File: src/rtl/eq_menu_ctrl_if.sv
// Gain-update handshake between the menu controller (master) and the DSP (slave).
interface eq_menu_ctrl_if #(
    parameter int BAND_W = 3,
    parameter int GAIN_W = 16
);
    logic              valid;
    logic [BAND_W-1:0] band;
    logic [GAIN_W-1:0] gain;
    logic              ready;

    modport master (output valid, band, gain, input ready);
    modport slave  (input valid, band, gain, output ready);
endinterface

File: src/rtl/eq_menu_ctrl.sv
// Button-driven menu FSM for the N-band equaliser: init wait, band gains, offset, DSP reset.
// Optional preset slots (save/load with per-band update walk) under `EQ_PRESET_EN.
module eq_menu_ctrl #(
    parameter int N_BAND   = 8,
    parameter int GAIN_W   = 16,
    parameter int GAIN_MAX = 12,
    parameter int GAIN_MIN = -12,
    parameter int OFS_MAX  = 3,
    parameter int N_PRESET = 4
) (
    input  logic                           i_clk,
    input  logic                           i_rst,
    input  logic                           i_select,
    input  logic                           i_back,
    input  logic                           i_up,
    input  logic                           i_down,
    input  logic                           i_init_done,
    output logic                           o_init_start,
    output logic [2:0]                     o_state,
    output logic [2:0]                     o_menu,
    output logic [$clog2(N_BAND)-1:0]      o_band,
    output logic [GAIN_W-1:0]              o_gain,
    output logic [$clog2(OFS_MAX+1)-1:0]   o_offset,
    output logic                           o_dsp_reset,
    eq_menu_ctrl_if.master                 upd
);

    localparam int BW = $clog2(N_BAND);
    localparam int OW = $clog2(OFS_MAX + 1);
    localparam logic [BW-1:0] BAND_LAST = BW'(N_BAND - 1);
    localparam logic [OW-1:0] OFS_TOP   = OW'(OFS_MAX);
    localparam logic signed [GAIN_W-1:0] G_MAX = GAIN_W'(GAIN_MAX);
    localparam logic signed [GAIN_W-1:0] G_MIN = GAIN_W'(GAIN_MIN);

    typedef enum logic [2:0] {
        S_INIT       = 3'd0,
        S_IDLE       = 3'd1,
        S_MENU       = 3'd2,
        S_BAND_SEL   = 3'd3,
        S_SET_GAIN   = 3'd4,
        S_SET_OFFSET = 3'd5,
        S_RESET_DSP  = 3'd6,
        S_PRESET     = 3'd7
    } state_t;

    typedef enum logic [2:0] {
        M_EQ     = 3'd0,
        M_OFFSET = 3'd1,
        M_RESET  = 3'd2,
        M_LOAD   = 3'd3,
        M_SAVE   = 3'd4
    } menu_t;

`ifdef EQ_PRESET_EN
    localparam menu_t M_LAST = M_SAVE;
`else
    localparam menu_t M_LAST = M_RESET;
`endif

    state_t state, state_nx;
    menu_t  menu;
    logic [BW-1:0] band;
    logic [OW-1:0] offset;
    logic signed [GAIN_W-1:0] gain_mem [N_BAND];

    logic              upd_valid;
    logic [BW-1:0]     upd_band;
    logic [GAIN_W-1:0] upd_gain;

    logic btn_back, btn_sel, btn_up, btn_down;
    logic signed [GAIN_W-1:0] cur_gain, new_gain;
    logic gain_chg, dsp_clear;

`ifdef EQ_PRESET_EN
    localparam int SW = (N_PRESET > 1) ? $clog2(N_PRESET) : 1;
    localparam logic [SW-1:0] SLOT_LAST = SW'(N_PRESET - 1);

    logic signed [GAIN_W-1:0] slot_mem [N_PRESET][N_BAND];
    logic [SW-1:0] slot;
    logic [BW-1:0] walk;
    logic preset_save, load_busy;
    logic preset_idle, save_go, load_start, load_step, load_last;
`endif

    // Only the highest-priority pulse survives: back > select > up > down.
    always_comb begin
        btn_back  = i_back;
        btn_sel   = i_select & ~i_back;
        btn_up    = i_up & ~i_select & ~i_back;
        btn_down  = i_down & ~i_up & ~i_select & ~i_back;

        cur_gain  = gain_mem[band];
        new_gain  = btn_up ? cur_gain + 1'b1 : cur_gain - 1'b1;
        gain_chg  = (state == S_SET_GAIN) &&
                    ((btn_up && (cur_gain < G_MAX)) || (btn_down && (cur_gain > G_MIN)));
        dsp_clear = (state == S_MENU) && btn_sel && (menu == M_RESET);
`ifdef EQ_PRESET_EN
        preset_idle = (state == S_PRESET) && !load_busy;
        save_go     = preset_idle && btn_sel && preset_save;
        load_start  = preset_idle && btn_sel && !preset_save;
        load_step   = load_busy && upd_valid && upd.ready;
        load_last   = (walk == BAND_LAST);
`endif
    end

    always_ff @(posedge i_clk or posedge i_rst) begin
        if (i_rst) state <= S_INIT;
        else       state <= state_nx;
    end

    always_comb begin
        state_nx = state;
        case (state)
            S_INIT:       if (i_init_done) state_nx = S_IDLE;
            S_IDLE:       if (btn_sel) state_nx = S_MENU;
            S_MENU: begin
                if (btn_back) state_nx = S_IDLE;
                else if (btn_sel) begin
                    case (menu)
                        M_EQ:     state_nx = S_BAND_SEL;
                        M_OFFSET: state_nx = S_SET_OFFSET;
                        M_RESET:  state_nx = S_RESET_DSP;
`ifdef EQ_PRESET_EN
                        M_LOAD,
                        M_SAVE:   state_nx = S_PRESET;
`endif
                        default:  state_nx = S_MENU;
                    endcase
                end
            end
            S_BAND_SEL: begin
                if (btn_back)     state_nx = S_MENU;
                else if (btn_sel) state_nx = S_SET_GAIN;
            end
            S_SET_GAIN:   if (btn_back || btn_sel) state_nx = S_BAND_SEL;
            S_SET_OFFSET: if (btn_back || btn_sel) state_nx = S_MENU;
            S_RESET_DSP:  state_nx = S_MENU;
            S_PRESET: begin
`ifdef EQ_PRESET_EN
                if (load_busy) begin
                    if (load_step && load_last) state_nx = S_MENU;
                end else if (btn_back || save_go) begin
                    state_nx = S_MENU;
                end
`else
                state_nx = S_MENU;
`endif
            end
            default: state_nx = S_INIT;
        endcase
    end

    always_comb begin
        o_init_start = (state == S_INIT);
        o_dsp_reset  = (state == S_RESET_DSP);
        o_state      = state;
        o_menu       = menu;
        o_gain       = cur_gain;
        o_offset     = offset;
`ifdef EQ_PRESET_EN
        o_band       = (state == S_PRESET) ? BW'(slot) : band;
`else
        o_band       = band;
`endif
        upd.valid    = upd_valid;
        upd.band     = upd_band;
        upd.gain     = upd_gain;
    end

    // Menu and offset move down the list on "down"; band and slot count up on "up".
    always_ff @(posedge i_clk or posedge i_rst) begin
        if (i_rst) begin
            menu   <= M_EQ;
            band   <= '0;
            offset <= '0;
        end else begin
            case (state)
                S_IDLE: if (btn_sel) menu <= M_EQ;
                S_MENU: begin
                    if (btn_sel && (menu == M_EQ))          band <= '0;
                    else if (dsp_clear)                     offset <= '0;
                    else if (btn_down && (menu != M_LAST))  menu <= menu_t'(menu + 3'd1);
                    else if (btn_up && (menu != M_EQ))      menu <= menu_t'(menu - 3'd1);
                end
                S_BAND_SEL: begin
                    if (btn_up && (band != BAND_LAST))      band <= band + 1'b1;
                    else if (btn_down && (band != '0))      band <= band - 1'b1;
                end
                S_SET_OFFSET: begin
                    if (btn_down && (offset != OFS_TOP))    offset <= offset + 1'b1;
                    else if (btn_up && (offset != '0))      offset <= offset - 1'b1;
                end
                default: ;
            endcase
        end
    end

    always_ff @(posedge i_clk or posedge i_rst) begin
        if (i_rst) begin
            for (int unsigned b = 0; b < N_BAND; b++) gain_mem[b] <= '0;
        end else if (dsp_clear) begin
            for (int unsigned b = 0; b < N_BAND; b++) gain_mem[b] <= '0;
        end else if (gain_chg) begin
            gain_mem[band] <= new_gain;
`ifdef EQ_PRESET_EN
        end else if (load_start) begin
            for (int unsigned b = 0; b < N_BAND; b++) gain_mem[b] <= slot_mem[slot][b];
`endif
        end
    end

    // A new change in the same cycle as a transfer reloads the payload and keeps valid high.
    always_ff @(posedge i_clk or posedge i_rst) begin
        if (i_rst) begin
            upd_valid <= 1'b0;
            upd_band  <= '0;
            upd_gain  <= '0;
        end else if (dsp_clear) begin
            upd_valid <= 1'b0;
        end else if (gain_chg) begin
            upd_valid <= 1'b1;
            upd_band  <= band;
            upd_gain  <= new_gain;
`ifdef EQ_PRESET_EN
        end else if (load_start) begin
            upd_valid <= 1'b1;
            upd_band  <= '0;
            upd_gain  <= slot_mem[slot][0];
        end else if (load_step && !load_last) begin
            upd_valid <= 1'b1;
            upd_band  <= walk + 1'b1;
            upd_gain  <= gain_mem[walk + 1'b1];
`endif
        end else if (upd_valid && upd.ready) begin
            upd_valid <= 1'b0;
        end
    end

`ifdef EQ_PRESET_EN
    always_ff @(posedge i_clk or posedge i_rst) begin
        if (i_rst) begin
            slot        <= '0;
            walk        <= '0;
            preset_save <= 1'b0;
            load_busy   <= 1'b0;
            for (int unsigned p = 0; p < N_PRESET; p++)
                for (int unsigned b = 0; b < N_BAND; b++) slot_mem[p][b] <= '0;
        end else begin
            if ((state == S_MENU) && btn_sel && ((menu == M_LOAD) || (menu == M_SAVE)))
                preset_save <= (menu == M_SAVE);
            if (preset_idle) begin
                if (btn_up && (slot != SLOT_LAST))  slot <= slot + 1'b1;
                else if (btn_down && (slot != '0))  slot <= slot - 1'b1;
            end
            if (save_go)
                for (int unsigned b = 0; b < N_BAND; b++) slot_mem[slot][b] <= gain_mem[b];
            if (load_start) begin
                load_busy <= 1'b1;
                walk      <= '0;
            end else if (load_step) begin
                if (load_last) load_busy <= 1'b0;
                else           walk <= walk + 1'b1;
            end
        end
    end
`endif

endmodule

File: src/flat_wrapper.sv
// flat-port wrapper written by rule: the top's interface ports become plain ports
module eq_menu_ctrl_flat 
#(
    parameter int N_BAND   = 8,
    parameter int GAIN_W   = 16,
    parameter int GAIN_MAX = 12,
    parameter int GAIN_MIN = -12,
    parameter int OFS_MAX  = 3,
    parameter int N_PRESET = 4
)
  (i_clk, i_rst, i_select, i_back, i_up, i_down, i_init_done, o_init_start, o_state, o_menu, o_band, o_gain, o_offset, o_dsp_reset, upd_valid, upd_band, upd_gain, upd_ready);
  eq_menu_ctrl_if #(.BAND_W(3), .GAIN_W(GAIN_W)) upd_i ();
  input  logic i_clk;
  input  logic i_rst;
  input  logic i_select;
  input  logic i_back;
  input  logic i_up;
  input  logic i_down;
  input  logic i_init_done;
  output logic o_init_start;
  output logic [2:0] o_state;
  output logic [2:0] o_menu;
  output logic [$clog2(N_BAND)-1:0] o_band;
  output logic [GAIN_W-1:0] o_gain;
  output logic [$clog2(OFS_MAX+1)-1:0] o_offset;
  output logic o_dsp_reset;
  output wire logic [$bits(upd_i.valid)-1:0] upd_valid;
  output wire logic [$bits(upd_i.band)-1:0] upd_band;
  output wire logic [$bits(upd_i.gain)-1:0] upd_gain;
  input wire logic [$bits(upd_i.ready)-1:0] upd_ready;
  assign upd_valid = upd_i.valid;
  assign upd_band = upd_i.band;
  assign upd_gain = upd_i.gain;
  assign upd_i.ready = upd_ready;
  eq_menu_ctrl #(.N_BAND(N_BAND), .GAIN_W(GAIN_W), .GAIN_MAX(GAIN_MAX), .GAIN_MIN(GAIN_MIN), .OFS_MAX(OFS_MAX), .N_PRESET(N_PRESET)) u_core (.i_clk(i_clk), .i_rst(i_rst), .i_select(i_select), .i_back(i_back), .i_up(i_up), .i_down(i_down), .i_init_done(i_init_done), .o_init_start(o_init_start), .o_state(o_state), .o_menu(o_menu), .o_band(o_band), .o_gain(o_gain), .o_offset(o_offset), .o_dsp_reset(o_dsp_reset), .upd(upd_i));
endmodule
File: config.mk
export PLATFORM = ihp-sg13g2
export DESIGN_NAME = eq_menu_ctrl_flat
export DESIGN_NICKNAME = d
export VERILOG_FILES = /design/src/rtl/eq_menu_ctrl_if.sv /design/src/rtl/eq_menu_ctrl.sv /design/src/flat_wrapper.sv
export SDC_FILE = /design/constraint.sdc
export NUM_CORES = 1
export LEC_CHECK = 0
export BUFFER_PORTS_ARGS = -buffer_cell sg13g2_buf_4
export CAP_MARGIN = 0
export CORE_UTILIZATION = 52
export CTS_CLUSTER_DIAMETER = 120
export DETAILED_ROUTE_END_ITERATION = 8
export PLACE_DENSITY = 0.75
export SYNTH_ARGS = -nofsm -noshare
export SYNTH_HDL_FRONTEND = slang
export SYNTH_SLANG_ARGS = --single-unit
File: constraint.sdc
create_clock -name i_clk -period 3.37 [get_ports i_clk]
set_input_delay 0.674 -clock i_clk [delete_from_list [all_inputs] [get_ports i_clk]]
set_output_delay 0.674 -clock i_clk [all_outputs]
set_load 0.02 [all_outputs]
==> metrics.md, run 1 <==
| Metric | Value |
|---|---|
| Status | finished, violations left |
| Failing checks | max-fanout violations |
| Final setup fails | 0 |
| Critical Path RT | 3620 ps |
| Xor and xnor area share after synthesis | 0.0176 |
| Resized cells post-CTS | 0 |
| Simple-gate share of the synthesized area | 0.192 |
| Achievable Freq | 344 MHz |
| Worst min path class | register to register |
| CORE AREA | 0.0295 mm² |
| PortBufs | 56 |
| Max-Cap Viols | 0 |
| Sw Ratio | 0.315 |
| Die area | 0.0436 mm² |
| WP data arrival | 3160 ps |
| Vias/cell | 7.04 |
| DP Cell Count | 999 |
| Well Taps | 0 |
| # DRC | 0 |
| Mux contribution to synthesized area | 0.0921 |
| Compound-Gate Fraction of Synth Area | 0.125 |
| Vias in the first global route | 7304 |
| Post-Syn Area per Cell | 17.5 µm² |
| Fin crit share | 0.863 |
| DR iter-0 viols | 478 |
| Setup_tns | 0 ps |
| Sequential Power Share | 0.392 |
| Switch Pwr | 2.43 mW |
| Slew Viols, Final | 0 |
| Main combinational cell family by area after synthesis | simple AND/OR/NAND/NOR gates |
| Internal power | 5.29 mW |
| Setup repair bufs after CTS | 0 |
| Initial antenna violation count | 0 |
| RSZ-0062 raised after global routing | false |
| Clk pwr share | 0.266 |
| Mapped cell area | 0.0157 mm² |
| WL per Instance | 32.3 µm |
| Tmin final | 2910 ps |
| Largest area contributor in the netlist | dfrbpq_1 |
| N_diodes | 0 |
| Cell count after synthesis | 895 |
| Proportion of layout cells with a drive suffix above 1 | 0.112 |
| Clock Path Buffers | 3 |
| CTS Hold Bufs | 0 |
| Fin. Hold Viols | 0 |
| Largest net degree at the start of global routing | 17 |
| Worst vdd ir | 7760 µV |
| Die width | 209 µm |
| YS warnings | 1 |
| Total global routing overflow | 0 |
| CTS H-tree depth | 5 |
| Clk sinks | 159 |
| Via Count | 7385 |
| Filler Cells Inserted | 1457 |
| Cts bufs inserted | 49 |
| Distinct cells, synth | 36 |
| Max FO, Critical Path | 8 |
| First-pass GRT wire length | 51.8 mm |
| Row count | 45 |
| Initial Utilization | 0.533 |
| Gr usage total | 0.105 |
| Final Wtd Congestion | 0.476 |
| Skew-Pair Late Insertion Delay | 380 ps |
| CTS tree | done |
| Area delta synth->final | 14.4% |
| Layout Nets | 1058 |
| Largest cells by area after synthesis | dfrbpq_1 (50%), o21ai_1 (9.3%), nand3_1 (7.7%), mux2_1 (5.1%), mux4_1 (4.1%) |
| Register area share after synthesis | 0.496 |
| PwrDens | 430 mW/mm² |
| Logic gate share of total power | 0.343 |
| Detail Route Antenna Nets | 0 |
| Clock Skew | 15.8 ps |
| Die Y | 209 µm |
| Post-synth top area share | 0.496 |
| Final Non-Filler Cells | 1049 |
| Relative slew slack | 0.817 |
| Root buf cell | buf_8 |
| HPWL Detailed | 25.7 mm |
| Crit Path Class | register to register |
| CTS clk-pin slew, worst paths | 30 ps |
| Pre-antenna DRT Iters | 5 |
| Setup crit end kind | register |
| Total routed wirelength | 33.9 mm |
| I/O Pins | 57 |
| Synthesized flop and latch total | 159 |
| Worst-margin pin slew | 460 ps |
| Mapped Nets | 903 |
| Lkg Pwr | 851 nW |
| Critical Path Start Type | register |
| Max-fanout violation count | 1 |
==> layout by cell type (no fill, tap or decap), drive strengths merged <==
master	Yosys	routed
and3	3	3
or4	6	6
a21o	5	5
a21oi	25	25
nor2	31	31
nand3	133	133
o21ai	161	161
a221oi	7	7
or2	8	8
nand4	7	7
nor4	6	6
a22oi	9	9
nand2b	11	11
or3	4	4
mux4	17	17
nand3b	8	8
nor3	12	12
and4	2	2
xnor2	17	17
nand2	58	58
and2	32	32
inv	26	27
nor2b	12	12
xor2	2	2
mux2	44	44
dfrbpq	159	159
buf	90	243
==> cells in the mapped netlist (all sizes together) <==
cell / instances
a21o: 5
a21oi: 25
a221oi: 7
a22oi: 9
and2: 32
and3: 3
and4: 2
buf: 90
dfrbpq: 159
inv: 26
mux2: 44
mux4: 17
nand2: 58
nand2b: 11
nand3: 133
nand3b: 8
nand4: 7
nor2: 31
nor2b: 12
nor3: 12
nor4: 6
o21ai: 161
or2: 8
or3: 4
or4: 6
xnor2: 17
xor2: 2
==> cell type report <==
type	count	area [µm²]	share of cell area
repair buffers	194	1820	0.102
multi-input cells	620	6680	0.372
clock inverters	1	5.44	0.000303
clock buffers	49	1500	0.0838
flip-flops and latches	159	7790	0.434
inverters	26	147	0.00819
==> power by group through the flow <==
| stage | registers, mW | clock network, mW | logic, mW |
|---|---|---|---|
| after floorplan | 3.06 | 0 | 1.78 |
| after global placement | 3.04 | 0 | 2.61 |
| after detailed placement | 3.04 | 0 | 2.61 |
| after CTS | 3.02 | 2.05 | 2.64 |
| after global routing | 3.04 | 2.14 | 2.85 |
| final | 3.02 | 2.05 | 2.64 |
==> stage by stage <==
stage               power, mW  utilization  setup slack (ps)  hold WS, ps  cell area (µm²)
floorplan                4.84            -              1110          265            15700
global placement         5.64        0.558               645          275            16400
detailed placement       5.66        0.558               574          280            16400
CTS                      7.71        0.609               522          287            18000
global route             8.03        0.609               266          300            18000
finish                   7.72        0.609               462          286            18000
==> sequential cells by signal (all words and copies together) (netlist names) <==
name	flops
u_core.o_offset	2
u_core.upd.gain	16
u_core.upd.valid	1
u_core.o_band	3
u_core.gain_mem	128
u_core.o_state	3
u_core.upd.band	3
u_core.o_menu	3
==> worst max-delay path, cell delays in order, from the launching register on <==
cell,delay [ps]
dfrbpq_1,220
buf_2,160
buf_1,220
nand2b_1,120
nand3_1,120
a221oi_1,330
nand4_1,280
or4_1,260
a21oi_2,90
buf_1,180
nand3_1,430
buf_1,240
nand3_1,80
o21ai_1,50
==> cell families after synthesis <==
logic type      after synthesis
simple gates                333
compound gates              207
flops                       159
buf+inv                     116
mux                          61
xor+xnor                     19
==> routing by layer <==
layer   routed length [µm]  up-vias  GRT usage
Metal1                   -     3628          -
Metal2               17000     3504      0.258
Metal3               15300      253      0.168
Metal4                1550        0    0.00184
Metal5                   0        -          0
==> final timing paths <==
path	start	end	slack, ps	cells past startpoint
max	u_core.o_band[0]	u_core.gain_mem[12]	460	13
min	u_core.gain_mem[93]	u_core.gain_mem[93]	290	2
max reg2reg	u_core.o_band[0]	u_core.gain_mem[12]	460	13
min reg2reg	u_core.gain_mem[93]	u_core.gain_mem[93]	290	2
max in group asynchronous	i_rst	u_core.gain_mem[121]	1990	6
min in group asynchronous	i_rst	u_core.gain_mem[123]	540	2
(Power assumes the default switching activity.)
==> run 2, diff against run 1 <==
- CORE_MARGIN: not set -> 24
==> metrics.md, run 2 (synthesized netlist as in run 1, its figures left out) <==
| Metric | Value |
|---|---|
| Vias/cell | 7.11 |
| Final Non-Filler Cells | 1042 |
| Max-fanout violation count | 1 |
| PortBufs | 56 |
| WHS Path Cells | 2 |
| Reg2reg end | u_core.gain_mem[119] |
| Filler Cells Inserted | 1445 |
| Total routed wirelength | 34.2 mm |
| Relative slew slack | 0.779 |
| Max FO, Critical Path | 8 |
| Total global routing overflow | 0 |
| Largest net degree at the start of global routing | 17 |
| Crit Path Class | register to register |
| CTS Hold Bufs | 0 |
| Internal reg-to-reg setup slack | 400 ps |
| Final Wtd Congestion | 0.507 |
| Critical Path Start Type | register |
| Layout Nets | 1051 |
| Worst min path class | register to register |
| First-pass GRT wire length | 52.2 mm |
| I/O Pins | 57 |
| R2R depth | 14 |
| Slew Viols, Final | 0 |
| Routed wl Metal4 | 1.34 mm |
| Die width | 222 µm |
| Clock Skew | 6.53 ps |
| Wl on Metal2 | 17.2 mm |
| Fin crit share | 0.881 |
| Setup_tns | 0 ps |
| Critical path's largest stage delay | 500 ps |
| PwrDens | 433 mW/mm² |
| Fin. Hold Viols | 0 |
| Proportion of layout cells with a drive suffix above 1 | 0.118 |
| Via Count | 7408 |
| Leading cell type in the layout, fill and taps excluded | o21ai_1 |
| CTS H-tree depth | 5 |
| N_diodes | 0 |
| Well Taps | 0 |
| Clock Path Buffers | 3 |
| Worst-margin pin slew | 553 ps |
| CTS tree | done |
| Pwr Total | 7.76 mW |
| Pre-antenna DRT Iters | 4 |
| Area delta synth->final | 14.2% |
| Failing checks | max-fanout violations |
| Tmin final | 2970 ps |
| Initial antenna violation count | 0 |
| Cell mode on critical path | buf_1 |
| Crit-path cells | buf_2 -> buf_1 -> buf_1 -> nor2_1 -> and2_1 -> a221oi_1 -> nand4_1 -> or4_1 -> a21oi_2 -> buf_1 -> nand3_1 -> buf_1 -> nand3_1 -> o21ai_1 |
| RSZ-0062 raised after global routing | false |
| Vias in the first global route | 7413 |
| Metal3 WL post-DR | 15.7 mm |
| Gr usage total | 0.0924 |
| Critical Path RT | 3620 ps |
| Max-Cap Viols | 0 |
| Die area | 0.0492 mm² |
| Most frequent cells in the layout | o21ai_1 (161), dfrbpq_1 (159), nand3_1 (133), buf_1 (121), buf_4 (59) |
| Hold path endpoint | u_core.upd.gain[1] |
| DP Cell Count | 992 |
| Die Y | 222 µm |
| Max reg flops | 128 |
| CP max-delay cell | nand3_1 |
| CTS clk-pin slew, worst paths | 30 ps |
| Row count | 45 |
| Worst vdd ir | 10300 µV |
| Status | finished, violations left |
| Setup crit end kind | register |
| Achievable Freq | 337 MHz |
| Start of the worst register-to-register path | u_core.o_band[0] |
| Cts bufs inserted | 49 |
| Initial Utilization | 0.533 |
| CORE AREA | 0.0295 mm² |
| Setup repair bufs after CTS | 0 |
| Root buf cell | buf_8 |
| WP data arrival | 3210 ps |
| Hold path startpoint | u_core.upd.gain[1] |
| Lkg Pwr | 853 nW |
| Resized cells post-CTS | 0 |
| HPWL Detailed | 25.7 mm |
| Clk sinks | 159 |
| Skew-Pair Late Insertion Delay | 370 ps |
| Detail Route Antenna Nets | 0 |
| # DRC | 0 |
| DR iter-0 viols | 452 |
| WL per Instance | 32.8 µm |
| Reg with most FFs | u_core.gain_mem |
| Final setup fails | 0 |
## run 2: cell types whose count changed in the layout (fill, tap and decap cells not counted), sizes merged
cell  delta
buf      -7
## run 2: routing by layer
layer   track usage  up-vias  share of wire
Metal5            0        -        0.00053
Metal4      0.00343        5          0.039
Metal3        0.152      231           0.46
Metal2        0.222     3565           0.50
Metal1            -     3607              -
## run 2: how the worst max path moves through the flow
| stage | startpoint | to | cells after the start | slack (ps) |
|---|---|---|---|---|
| final | u_core.o_band[0] | u_core.gain_mem[119] | 14 | 400 |
| after global routing | u_core.o_band[0] | u_core.gain_mem[119] | 14 | 280 |
| after CTS | u_core.o_band[0] | u_core.gain_mem[40] | 13 | 530 |
| after detailed placement | u_core.o_band[0] | u_core.gain_mem[119] | 14 | 540 |
| after global placement | u_core.o_band[1] | u_core.gain_mem[14] | 11 | 590 |
| after floorplan | i_rst | u_core.gain_mem[0] | 1 | 1110 |
## run 2: power breakdown
part,internal [mW],switching (mW)
Clock,1.41,0.643
Combinational,0.978,1.71
Sequential,2.91,0.117
Total,5.30,2.47
## run 2: area by class of cell
| class | instances | area, µm² | share of cell area |
|---|---|---|---|
| clock buffers | 49 | 1500 | 0.0839 |
| clock inverters | 1 | 5.44 | 0.000304 |
| inverters | 26 | 147 | 0.00820 |
| multi-input cells | 620 | 6680 | 0.373 |
| flip-flops and latches | 159 | 7790 | 0.434 |
| repair buffers | 187 | 1800 | 0.100 |
## run 2: worst max-delay path, delay by kind of cell (launching register included)
| family | cells | cell delay, ps |
|---|---|---|
| AOI/OAI and AO/OA | 3 | 370 |
| buffers and inverters | 5 | 950 |
| DFF | 1 | 220 |
| and+or+nand+nor | 6 | 1300 |
## run 2: stage by stage
stage | utilization | setup slack (ps) | area, µm² | hold WS [ps]
final | 0.608 | 403 | 17900 | 285
after global routing | 0.608 | 282 | 17900 | 298
after CTS | 0.608 | 525 | 17900 | 287
after detailed placement | 0.557 | 543 | 16400 | 279
after global placement | 0.557 | 586 | 16400 | 275
after floorplan | - | 1110 | 15700 | 265
==> run 3, diff against run 2 <==
- CORE_UTILIZATION: 52 -> 45
- PLACE_DENSITY: 0.75 -> 0.66
==> metrics.md, run 3 (synthesized netlist as in run 1, its figures left out) <==
| Metric | Value |
|---|---|
| Area of the multi-input gates | 0.00668 mm² |
| Fin. Hold Viols | 0 |
| Max-Cap Viols | 0 |
| Total global routing overflow | 0 |
| Routed wl Metal4 | 1.38 mm |
| Setup repair bufs after CTS | 0 |
| Reg with most FFs | u_core.gain_mem |
| Total routed wirelength | 34.5 mm |
| Pre-antenna DRT Iters | 5 |
| Switch Pwr | 2.45 mW |
| Tmin final | 2970 ps |
| Row count | 48 |
| Gr usage total | 0.0842 |
| CTS H-tree depth | 5 |
| Die area | 0.0551 mm² |
| Well Taps | 0 |
| Initial antenna violation count | 0 |
| Proportion of layout cells with a drive suffix above 1 | 0.120 |
| Skew-Pair Late Insertion Delay | 380 ps |
| First-pass GRT wire length | 53.0 mm |
| PwrDens | 432 mW/mm² |
| Fin crit share | 0.882 |
| Internal power | 5.28 mW |
| WL per Instance | 33.1 µm |
| Area delta synth->final | 14.1% |
| Crit Path Class | register to register |
| Hold_ws | 284 ps |
| Detail Route Antenna Nets | 0 |
| Most frequent cells in the layout | o21ai_1 (161), dfrbpq_1 (159), nand3_1 (133), buf_1 (118), buf_4 (58) |
| PortBufs | 56 |
| Worst min path class | register to register |
| Worst-margin pin slew | 493 ps |
| CTS tree | done |
| R2R depth | 11 |
| Metal3 WL post-DR | 15.6 mm |
| Filler Cells Inserted | 1883 |
| Die Y | 235 µm |
| Clk sinks | 159 |
| Final worst slack | 399 ps |
| Final setup fails | 0 |
| Start of the worst register-to-register path | u_core.o_band[0] |
| Sw Ratio | 0.317 |
| Lkg Pwr | 1110 nW |
| Reg2reg end | u_core.gain_mem[12] |
| CORE AREA | 0.0339 mm² |
| Worst vdd ir | 7910 µV |
| Pre-CTS WS | 438 ps |
| Vias/cell | 7.08 |
| Setup_tns | 0 ps |
| Internal reg-to-reg setup slack | 400 ps |
| I/O Pins | 57 |
| Register area | 0.00779 mm² |
| Cts bufs inserted | 49 |
| Pwr Total | 7.73 mW |
| Crit path to | u_core.gain_mem[12] |
| Critical Path Start Type | register |
| Clock Skew | 18.2 ps |
| Failing checks | max-fanout violations |
| Wl on Metal2 | 17.4 mm |
| RSZ-0062 raised after global routing | false |
| WP data arrival | 3200 ps |
| Max-fanout violation count | 1 |
| Die width | 235 µm |
| Initial Utilization | 0.463 |
| Achievable Freq | 337 MHz |
| Final Wtd Congestion | 0.511 |
| Critical Path RT | 3600 ps |
| Root buf cell | buf_8 |
| # DRC | 0 |
| Relative slew slack | 0.803 |
| N_diodes | 0 |
| Clock Path Buffers | 3 |
| Leading cell type in the layout, fill and taps excluded | o21ai_1 |
| Largest net degree at the start of global routing | 17 |
| CTS Hold Bufs | 0 |
| Setup crit end kind | register |
| Clk pwr share | 0.265 |
| CTS clk-pin slew, worst paths | 20 ps |
| HPWL Detailed | 26.6 mm |
| Logic gate share of total power | 0.343 |
| Slew Viols, Final | 0 |
| Resized cells post-CTS | 0 |
| Sequential Power Share | 0.392 |
| DR iter-0 viols | 413 |
| Max FO, Critical Path | 8 |
| Crit path from | u_core.o_band[0] |
| Status | finished, violations left |
| Max reg flops | 128 |
| Layout Nets | 1050 |
| Vias in the first global route | 7277 |
| Via Count | 7370 |
==> run 3: cell types whose count changed in the layout (fill, tap and decap cells not counted), sizes merged <==
cell,previous run,this run
buf,236,235
==> run 3: power by group through the flow <==
stage,Clock [mW],Sequential [mW],Combinational (mW)
6_report,2.05,3.03,2.65
5_1_grt,2.15,3.06,2.88
4_1_cts,2.05,3.03,2.64
2_1_floorplan,0,3.06,1.78
3_3_place_gp,0,3.05,2.64
3_5_place_dp,0,3.06,2.63
==> run 3: per-layer routing <==
layer | part of all wire | global-route usage
Metal2 | 0.51 | 0.209
Metal4 | 0.040 | 0.000874
Metal5 | 0.0016 | 0
Metal3 | 0.45 | 0.135
==> run 3: how the worst min path moves through the flow <==
stage / startpoint / end / cells past startpoint
floorplan: u_core.gain_mem[37] / u_core.gain_mem[37] / 2
global placement: u_core.gain_mem[45] / u_core.gain_mem[45] / 2
detailed placement: u_core.gain_mem[93] / u_core.gain_mem[93] / 2
CTS: u_core.gain_mem[93] / u_core.gain_mem[93] / 2
global route: u_core.gain_mem[39] / u_core.gain_mem[39] / 2
finish: u_core.gain_mem[61] / u_core.gain_mem[61] / 2
==> run 3: area by class of cell <==
cell class,instances,area share
inverter,26,0.00820
timing repair buffer,186,0.0998
clock inverter,1,0.000304
clock buffer,49,0.0839
sequential,159,0.435
multi-input combinational,620,0.373
==> run 3: worst max-delay path, stage by stage, from the launching register on <==
cell and delay, ps:
dfrbpq_1 260, buf_1 310, buf_1 220, mux4_1 260, a21oi_1 200, nand4_1 240
or4_1 260, a21oi_2 90, buf_1 160, nand3_1 440, buf_1 250, o21ai_1 130
==> run 3: per-stage QoR <==
step                      utilization  area (µm²)  std cells
after global placement          0.484       16400        991
after global routing            0.529       17900       1041
after CTS                       0.529       17900       1041
after detailed placement        0.484       16400        991
final                           0.529       17900       1041
after floorplan                     -       15700        895
